`config.mk`:
```
export PLATFORM = asap7
export DESIGN_NAME = pid_coeff_sched
export DESIGN_NICKNAME = d
export VERILOG_FILES = /design/src/rtl/pid_pkg.sv /design/src/rtl/pid_sample_timer.sv /design/src/rtl/pid_coeff_sched.sv
export SDC_FILE = /design/constraint.sdc
export NUM_CORES = 1
export LEC_CHECK = 0
export ABC_AREA = 1
export BUFFER_PORTS_ARGS = -buffer_cell BUFx4_ASAP7_75t_R
export CAP_MARGIN = 10
export CORE_ASPECT_RATIO = 1.25
export CORE_MARGIN = 1.5
export CORE_UTILIZATION = 45
export CORNER = WC
export CTS_CLUSTER_DIAMETER = 15
export CTS_CLUSTER_SIZE = 8
export DETAILED_ROUTE_END_ITERATION = 7
export PLACE_DENSITY = 0.66
export SYNTH_ARGS = -nofsm -noshare
export SYNTH_HDL_FRONTEND = slang
export SYNTH_SLANG_ARGS = --single-unit
```
`constraint.sdc`:
```
# times in ps, capacitances in fF
create_clock -name clk_i -period 2310 [get_ports clk_i]
set_clock_uncertainty 20 [all_clocks]
set_input_delay 231 -clock clk_i [delete_from_list [all_inputs] [get_ports clk_i]]
set_output_delay 231 -clock clk_i [all_outputs]
set_load 5 [all_outputs]
```
`src/rtl/pid_pkg.sv`:
```
// Shared constants for the PID coefficient scheduler:
// coefficient addresses and sample-timer state encoding.
package pid_pkg;

  localparam int NUM_COEF = 5;

  localparam logic [2:0] B0 = 3'd0;
  localparam logic [2:0] B1 = 3'd1;
  localparam logic [2:0] B2 = 3'd2;
  localparam logic [2:0] A0 = 3'd3;
  localparam logic [2:0] A1 = 3'd4;

  typedef enum logic {
    ST_IDLE = 1'b0,
    ST_RUN  = 1'b1
  } state_e;

endpackage

```
`src/rtl/pid_sample_timer.sv`:
```
// Sample-period down-counter with IDLE/RUN control.
// Raises tick_o for the cycle in which the count reaches zero.
module pid_sample_timer
  import pid_pkg::*;
#(
  parameter int DIV_BITWIDTH = 16
) (
  input  logic                    clk_i,
  input  logic                    rst_i,
  input  logic                    enable_i,
  input  logic [DIV_BITWIDTH-1:0] div_i,
  output logic                    tick_o
);

  state_e                  r_state;
  logic [DIV_BITWIDTH-1:0] r_cnt;

  always_ff @(posedge clk_i or posedge rst_i) begin
    if (rst_i) begin
      r_state <= ST_IDLE;
      r_cnt   <= '0;
    end else begin
      unique case (r_state)
        ST_IDLE: begin
          r_cnt <= div_i;
          if (enable_i) r_state <= ST_RUN;
        end
        ST_RUN: begin
          if (!enable_i) begin
            r_state <= ST_IDLE;
            r_cnt   <= div_i;
          end else if (r_cnt == '0) begin
            r_cnt <= div_i;
          end else begin
            r_cnt <= r_cnt - 1'b1;
          end
        end
        default: r_state <= ST_IDLE;
      endcase
    end
  end

  assign tick_o = (r_state == ST_RUN) && (r_cnt == '0);

endmodule

```
`src/rtl/pid_coeff_sched.sv`:
```
// PID coefficient scheduler: sample strobe generation plus a
// byte-writable shadow bank committed atomically between samples.
module pid_coeff_sched
  import pid_pkg::*;
#(
  parameter int REG_BITWIDTH = 32,
  parameter int DIV_BITWIDTH = 16,
  localparam int NLANES = REG_BITWIDTH / 8,
  localparam int LANE_W = (NLANES > 1) ? $clog2(NLANES) : 1
) (
  input  logic                           clk_i,
  input  logic                           rst_i,
  input  logic                           enable_i,
  input  logic [DIV_BITWIDTH-1:0]        div_i,
  input  logic                           busy_i,
  input  logic                           wr_en_i,
  input  logic [2:0]                     wr_addr_i,
  input  logic [LANE_W-1:0]              wr_byte_i,
  input  logic [7:0]                     wr_data_i,
  input  logic                           commit_i,
  output logic                           clk_en_PID_o,
  output logic signed [REG_BITWIDTH-1:0] b0_reg_o,
  output logic signed [REG_BITWIDTH-1:0] b1_reg_o,
  output logic signed [REG_BITWIDTH-1:0] b2_reg_o,
  output logic signed [REG_BITWIDTH-1:0] a0_reg_o,
  output logic signed [REG_BITWIDTH-1:0] a1_reg_o,
  output logic                           commit_pending_o,
  output logic                           overrun_o
);

  logic                    w_tick;
  logic                    w_apply;
  logic                    r_strobe;
  logic                    r_pending;
  logic                    r_overrun;
  logic [REG_BITWIDTH-1:0] r_shadow     [NUM_COEF];
  logic [REG_BITWIDTH-1:0] w_shadow_nxt [NUM_COEF];
  logic [REG_BITWIDTH-1:0] r_active     [NUM_COEF];

  pid_sample_timer #(
    .DIV_BITWIDTH(DIV_BITWIDTH)
  ) u_timer (
    .clk_i   (clk_i),
    .rst_i   (rst_i),
    .enable_i(enable_i),
    .div_i   (div_i),
    .tick_o  (w_tick)
  );

  // Same-edge writes are folded in so a commit sees the live shadow.
  always_comb begin
    for (int k = 0; k < NUM_COEF; k++) w_shadow_nxt[k] = r_shadow[k];
    if (wr_en_i && (wr_addr_i <= A1) && (int'(wr_byte_i) < NLANES))
      w_shadow_nxt[wr_addr_i][8*wr_byte_i +: 8] = wr_data_i;
  end

  assign w_apply = r_pending && !busy_i && !r_strobe;

  always_ff @(posedge clk_i or posedge rst_i) begin
    if (rst_i) begin
      r_strobe  <= 1'b0;
      r_overrun <= 1'b0;
    end else begin
      r_strobe <= w_tick && !busy_i;
      if (w_tick && busy_i) r_overrun <= 1'b1;
    end
  end

  always_ff @(posedge clk_i or posedge rst_i) begin
    if (rst_i) begin
      r_pending <= 1'b0;
      for (int k = 0; k < NUM_COEF; k++) begin
        r_shadow[k] <= '0;
        r_active[k] <= '0;
      end
    end else begin
      for (int k = 0; k < NUM_COEF; k++) r_shadow[k] <= w_shadow_nxt[k];
      if (w_apply) begin
        r_pending <= 1'b0;
        for (int k = 0; k < NUM_COEF; k++) r_active[k] <= w_shadow_nxt[k];
      end else if (commit_i) begin
        r_pending <= 1'b1;
      end
    end
  end

  assign clk_en_PID_o     = r_strobe;
  assign commit_pending_o = r_pending;
  assign overrun_o        = r_overrun;
  assign b0_reg_o         = $signed(r_active[B0]);
  assign b1_reg_o         = $signed(r_active[B1]);
  assign b2_reg_o         = $signed(r_active[B2]);
  assign a0_reg_o         = $signed(r_active[A0]);
  assign a1_reg_o         = $signed(r_active[A1]);

endmodule
```
# After elaboration in Yosys (flattened, before gate mapping)
# Index checks and enable logic that the tools add are counted.
# op_classes
n_addsub,2
order_cmp,3
shifts,2
n_mux,10
n_bitwise,2
n_reduce_logical,11
# ops
operator,count
$bwmux 160,1
$mux 160,1
$demux 32 s3,1
$neg 5->34,1
$shift 8x34->32 const A,1
$shiftx 8x34->32,1
$mux 16,2
$mux 32,1
$pmux 16 s2,1
$logic_not 16->1,1
$sub 16x1->16 const B,1
$logic_and 1x1->1,7
$ge 4x4->1 const B,1
$lt 4x1->1 const B,1
$not 3->4,1
$le 3x3->1 const B,1
$mux 1,3
$logic_not 1->1,2
$reduce_bool 2->1,1
$not 1->1,1
# totals
regBits,340

# Longest topological paths before layout
# Gate-level depths: netlist of the first run.
# logic_depth
ltp_word,7
mapped_depth,8
mapped_depth_nobuf,7

# Modules after synthesis
# A second synthesis of the first run with hierarchy kept.
# unflattened
cells_unflattened,1685
hier_area_um2,247.860
# modules_own_cells
module,instances,cells_per_inst,area_per_inst_um2,seq_area_each_um2
pid_coeff_sched,1,1550,228.891,122.443
pid_sample_timer,1,135,18.969,6.444

# Worst setup path after synthesis of the first run
# No wires, ideal clock.
# synth_timing
path_type,in2reg
startpoint,input port wr_addr_i[0]
endpoint,"register r_active, in the netlist b1_reg_o[0]"
setup_ps,37.7
arrival_ps,477.7
required_ps,2252.3
path_slack_ps,1774.6
stages,6
cell_sequence,OAI21x1 NAND3x2 BUFx3 OAI21x1 OAI21x1 AOI21x1
# synth_between
elab_chain_len,7
# synth_rtl
item,line,rtl
start: declaration,pid_coeff_sched.sv:17,"input logic [2:0] wr_addr_i,"
$not 3->4 (not written as such),pid_coeff_sched.sv:54,w_shadow_nxt[wr_addr_i][8*wr_byte_i +: 8] = wr_data_i;
$ge 4x4->1 (not written as such) or $lt 4x1->1 (tied branches),pid_coeff_sched.sv:54,
$logic_and 1x1->1 (not written as such),pid_coeff_sched.sv:54,
$mux 32 (not written as such),pid_coeff_sched.sv:54,
$demux 32 s3,pid_coeff_sched.sv:54,
$bwmux 160,pid_coeff_sched.sv:54,
$mux 160 (*),pid_coeff_sched.sv:53,if (wr_en_i && (wr_addr_i <= A1) && (int'(wr_byte_i) < NLANES))
end signal: indexed assignment,pid_coeff_sched.sv:74,r_active[k] <= '0;
end: declaration,pid_coeff_sched.sv:38,logic [REG_BITWIDTH-1:0] r_active [NUM_COEF];
# Mark *: on every way between the ends. The rest lies on a longest branch, timed or not.
# A chain may end at the register's enable or synchronous reset.

# Worst setup path after layout of the first run
# layout_timing
startpoint,input port busy_i
endpoint,"register r_active, in the netlist b2_reg_o[5]"
# layout_between
elab_chain_len,3
# layout_rtl
item,line,rtl
start: declaration,pid_coeff_sched.sv:15,"input logic busy_i,"
$logic_not 1->1,pid_coeff_sched.sv:57,assign w_apply = r_pending && !busy_i && !r_strobe;
$logic_and 1x1->1 (2 in series),pid_coeff_sched.sv:57,
# No other way between the ends.

==> results.toml, run 1 <==
[outcome]
outcome = "complete, no violations"

[clocking]
clockBufferDepth = 3
cts_tree = "built"
cts_root_buf = "BUFx8"
ctsResizeCount = 0
clock-sinks = 340
cts_htree_levels = 2
clkSlewWorstSetupHoldPaths_ps = 15
cts_buffers = 48
postCtsSetupBuffers = 0
clock_latency_ps = 134
cts_hold_buf = 0

[hold_path]
holdCritPathClass = "reg -> reg"

[setup_path]
crit_path_max_incr_delay_ps = 147
worstPathCellList = "BUFx4 > INVx1 > AND3x2 > BUFx5 > BUFx5 > BUFx3 > NOR2x1 > AOI21x1"
rrSetupSlack_ps = 1438
crit_arrival_ps = 975
critPathBufInv = 5
path_common_cell = "BUFx5"
critPathKind = "in -> reg"
critPathTopFamily = "buffers and inverters"
crit_required_ps = 2378
crit_path_end_kind = "flop"
worstPathMaxFanout = 59
worstSetupStartpointType = "primary input"
crit_slowest_cell = "BUFx3"

[timing]
setup_viol = 0
period_needed_ps = 907
worst_pin_slew_ps = 273
slew_viol_final = 0
relSlewSlack_pct = 14.5
tns_ps = 0
hold_viol = 0
fin_crit_sh_pct = 39.3
rsz0062_at_grt = "no"
timing.fmax_mhz = 1100

[logic_synthesis]
ys_seq_elements = 340
synth_area_per_cell_um2 = 0.152
synth_comb_area_leader = "compound AO/OA/AOI/OAI gates"
ys_types = 25
synth-simple-area-share_pct = 10.7
synthFlopType = "DFFASRHQNx1"
seq_area_frac_synth_pct = 54.3
synth_compound_area_share_pct = 24.9
ys_warn_count = 1
synthXorXnorAreaFrac_pct = 0.608
yosysMostFrequentCell = "INVx1"
synth_area_um2 = 237
yosysTopAreaCellShare_pct = 54.3
synth_commonest_cells = "353 x INVx1, 340 x DFFASRHQNx1, 340 x OAI21x1"
yosys-top-cells-area = "DFFASRHQNx1 54%, OAI21x1 17%, AOI21x1 8.1%, INVx1 6.5%, NOR2x1 6.5%"
yosysTopAreaCell = "DFFASRHQNx1"
synth-async-reset-ratio_pct = 100
yosys.area_share.adder_pct = 0
netlist_instances = 1564

[power_and_ir_drop]
leakagePower_nw = 2800
power_density_nw_per_um2 = 1640
ir_drop_mv = 0.712

[place]
numPortBuffers = 197
gp_congestion = 0.546
dp_hpwl_mm = 3.35

[die]
fp.coreArea_um2 = 521
ioPinCount = 198
die-area_um2 = 675
rows = 94
die_h_um = 28.7
die_w_um = 23.5
start_util_pct = 45.6

[drt]
top_layer = "M5"
first_pass_iters = 4
wl_m4_um = 458
wl_m2_mm = 1.77
initialDrtViolationCount = 301
wl_per_cell_um = 2.17
drc_errors = 0
routed-wl-m3_mm = 2.53
ant_nets = 0
via_count = 14962
via_per_inst = 6.59
wirelength_mm = 4.93

[finish]
n_antenna_cell = 0
drive_gt1_share_pct = 15.5
fillers = 2736
area_growth_pct = 21.4
utilization_pct = 55.3
multiInputGateArea_um2 = 85.9
nNetsFinal = 2118
seq_area_um2 = 129

[global_route]
track_usage_pct = 8.85
grt_max_degree = 81
grt_pass1_vias = 13832
grt_overflow = 0
grt_pass1_wl_mm = 7.71

[run]
maxCapViolCount = 0
==> worst register-to-register path: stages, from the launching register on <==
cell and delay [ps]:
DFFASRHQNx1 83, INVx1 27, AND3x2 109, BUFx5 138, BUFx5 180, BUFx3 176
NOR2x1 67, AOI21x1 28
==> final cells by class <==
type,instances,share of cell area [%]
Clock buffer,49,5.20
Tap cell,188,1.90
Clock inverter,1,0.0253
Sequential cell,340,44.7
Multi-Input combinational cell,776,29.8
Timing Repair Buffer,216,7.63
Inverter,361,5.54
Tie cell,340,5.16
==> registers in the layout, summed over array words and instances (netlist names) <==
register          cells
b0_reg_o             32
b2_reg_o             32
a1_reg_o             32
b1_reg_o             32
a0_reg_o             32
clk_en_PID_o          1
u_timer.r_state       1
r_shadow            160
u_timer.r_cnt        16
overrun_o             1
commit_pending_o      1
==> report_power, final <==
group | leakage (nW) | switching (mW) | internal (mW)
sequential | 981 | 0.00991 | 0.164
clock | 329 | 0.0555 | 0.107
combinational | 1490 | 0.0860 | 0.0463
total | 2800 | 0.151 | 0.318
==> cell usage in the layout, fill, tap and decap left out, types with 20 or more instances in the layout <==
| master | n |
|---|---|
| INVx1 | 352 |
| OAI21x1 | 340 |
| DFFASRHQNx1 | 340 |
| TIEHIx1 | 340 |
| BUFx4 | 197 |
| NOR2x1 | 176 |
| AOI21x1 | 164 |
| BUFx16f | 44 |
| NAND2x1 | 36 |
| NAND2x2 | 20 |
==> stage by stage <==
stage          setup WS [ps]  hold slack, ps  cells  area [µm²]  power [mW]
5_1_grt                 1385            73.4   2271         288       0.488
3_3_place_gp            1315            77.3   2221         273       0.311
4_1_cts                 1439            70.1   2271         288       0.475
2_1_floorplan            398            75.8   1903         252       0.279
3_5_place_dp            1303            78.3   2221         273       0.312
6_report                1403            69.3   2271         288       0.472
==> kinds of logic (layout without fill, tap and decap cells) <==
group / after synthesis / count (layout)
AOI/OAI and AO/OA: 508 / 508
xor gates and xnor gates: 9 / 9
buffers and inverters: 447 / 627
DFF: 340 / 340
other: 1 / 340
and+or+nand+nor: 259 / 259
==> final timing paths <==
kind / from / endpoint / cells past startpoint
worst min register to register: r_shadow[25] / a1_reg_o[25] / 3
worst max register to register: commit_pending_o / b2_reg_o[5] / 7
max in group asynchronous: rst_i / a0_reg_o[8] / 4
worst min-delay path: r_shadow[25] / a1_reg_o[25] / 3
worst max-delay path: busy_i / b2_reg_o[5] / 8
min in group asynchronous: rst_i / b0_reg_o[26] / 2
==> per-layer routing <==
metal | up-vias | global-route usage [%]
M4 | 178 | 2.83
M1 | 5460 | -
M3 | 761 | 18.6
M5 | 0 | 2.09
M6 | 0 | 0
M2 | 8563 | 19.8
M7 | - | 0
Note: power is estimated with default switching activity, not from simulation.
==> inputs of run 2 (changes only) <==
--- a/config.mk
+++ b/config.mk
@@ -15,7 +15,7 @@
 export CTS_CLUSTER_DIAMETER = 15
 export CTS_CLUSTER_SIZE = 8
 export DETAILED_ROUTE_END_ITERATION = 7
-export PLACE_DENSITY = 0.66
+export PLACE_DENSITY = 0.68
 export SYNTH_ARGS = -nofsm -noshare
 export SYNTH_HDL_FRONTEND = slang
 export SYNTH_SLANG_ARGS = --single-unit
==> constraint.sdc (replaced) <==
# times in ps, capacitances in fF
create_clock -name clk_i -period 740 [get_ports clk_i]
set_clock_uncertainty 20 [all_clocks]
set_input_delay 74 -clock clk_i [delete_from_list [all_inputs] [get_ports clk_i]]
set_output_delay 74 -clock clk_i [all_outputs]
set_load 5 [all_outputs]
==> results.toml, run 2 (synthesis gave the netlist of run 1 again) <==
[outcome]
outcome = "complete, no violations"

[global_route]
grt_pass1_vias = 14273
track_usage_pct = 9.25
grt_max_degree = 84
grt_overflow = 0
grt_pass1_wl_mm = 8.02

[clocking]
clkSlewWorstSetupHoldPaths_ps = 16
clock-sinks = 340
cts_buffers = 48
clock_latency_ps = 135
postCtsSetupBuffers = 0
ctsResizeCount = 0
cts_root_buf = "BUFx8"
cts_tree = "built"
clockBufferDepth = 3
cts_htree_levels = 2

[drt]
wl_per_cell_um = 2.20
wirelength_mm = 5.11
first_pass_iters = 4
ant_nets = 0
via_count = 15164
via_per_inst = 6.51
initialDrtViolationCount = 238
drc_errors = 0

[timing]
rsz0062_at_grt = "no"
fin_crit_sh_pct = 72.7
relSlewSlack_pct = 11.0
period_needed_ps = 538
slew_viol_final = 0
setup_viol = 0
timing.fmax_mhz = 1860
tns_ps = 0
hold_viol = 0
worst_pin_slew_ps = 285

[die]
start_util_pct = 45.6
die_w_um = 23.5
rows = 94
ioPinCount = 198
die-area_um2 = 675
fp.coreArea_um2 = 521
die_h_um = 28.7

[place]
dp_hpwl_mm = 3.45
gp_congestion = 0.542
placed_cell_area_um2 = 275
numPortBuffers = 197

[hold_path]
hold_start = "div_i[10]"
holdCritPathClass = "in -> reg"

[finish]
design_area_um2 = 293
drive_gt1_share_pct = 17.8
layout_common_cells = "352 x INVx1, 340 x OAI21x1, 340 x DFFASRHQNx1, 340 x TIEHIx1, 197 x BUFx4"
largest_register = "r_shadow"
layout_commonest_cell = "INVx1"
largest_register_ffs = 160
area_growth_pct = 23.5
fillers = 2631
n_antenna_cell = 0
nNetsFinal = 2175

[setup_path]
crit_path_end_kind = "flop"
crit_path_max_incr_delay_ps = 157
r2r-start = "commit_pending_o"
crit_arrival_ps = 608
critPathBufInv = 2
critPathTopFamily = "simple AND/OR/NAND/NOR gates"
worstPathCellList = "INVx1 > AND3x2 > BUFx2 > NOR2x1 > AOI21x1"
crit_required_ps = 811
crit_slowest_cell = "AND3x2"
critPathKind = "reg -> reg"
worstSetupStartpointType = "flop"
worstPathMaxFanout = 26
startpoint = "commit_pending_o"

[run]
maxCapViolCount = 0

[power_and_ir_drop]
power.total_mw = 1.47
ir_drop_mv = 2.13
leakagePower_nw = 2880
power_density_nw_per_um2 = 5030
run 2: cell types whose count changed in the layout (fill, tap and decap cells not counted):
cell,before,now
BUFx2,8,51
BUFx3,2,10
BUFx6f,2,8
INVx11,0,1
INVx4,1,0
run 2: layer usage:
layer  routed length (µm)  share of wire (%)  track usage, %
M7                      0                  0               0
M6                      0                  0               0
M5                    172                3.4            2.11
M4                    426                8.3            2.62
M3                   2700                 53            20.0
M2                   1810                 35            20.3
run 2: worst reg2reg max path: cells and delay by family (launching register included):
kind / cells / stage delay, ps
AND/OR/NAND/NOR: 2 / 204
buffers and inverters: 2 / 161
flip-flops: 1 / 84
AO/OA/AOI/OAI: 1 / 24
run 2: area by class of cell:
class,instances,area (µm²),share of cell area [%]
Sequential cell,340,129,44.0
Multi-Input combinational cell,776,85.9,29.3
Timing Repair Buffer,273,26.7,9.11
Inverter,361,16.1,5.48
Clock buffer,49,15.0,5.12
Tie cell,340,14.9,5.08
Tap cell,188,5.48,1.87
Clock inverter,1,0.0729,0.0249
run 2: repair_timing:
item / 4_1_cts / 5_1_grt
endpoints found under the setup margin: 0 / 0
endpoints found under the hold margin: 85 / 1
hold buffers: 42 / 1
run 2: path summary, 6_finish.rpt:
kind | endpoint | slack [ps] | cells after the start
min reg2reg | a1_reg_o[29] | 70 | 3
min | u_timer.r_cnt[10] | 9 | 5
max reg2reg | b0_reg_o[21] | 202 | 5
max in group asynchronous | a0_reg_o[8] | 477 | 5
max | b0_reg_o[21] | 202 | 5
min in group asynchronous | b0_reg_o[7] | 19 | 4
run 2: through the flow:
stage / std cells / hold slack, ps / setup slack (ps) / utilization, %
3_5_place_dp: 2235 / 74.2 / 187 / 52.8
2_1_floorplan: 1903 / 35.1 / 110 / -
4_1_cts: 2327 / 1.19 / 201 / 56.2
3_3_place_gp: 2235 / 73.7 / 188 / 52.8
6_report: 2328 / 9.24 / 202 / 56.2
5_1_grt: 2328 / 1.67 / 182 / 56.2
run 2: power breakdown:
group / total (mW) / internal [mW] / switching (mW)
Clock: 0.509 / 0.335 / 0.173
Sequential: 0.544 / 0.512 / 0.0312
Combinational: 0.421 / 0.149 / 0.271
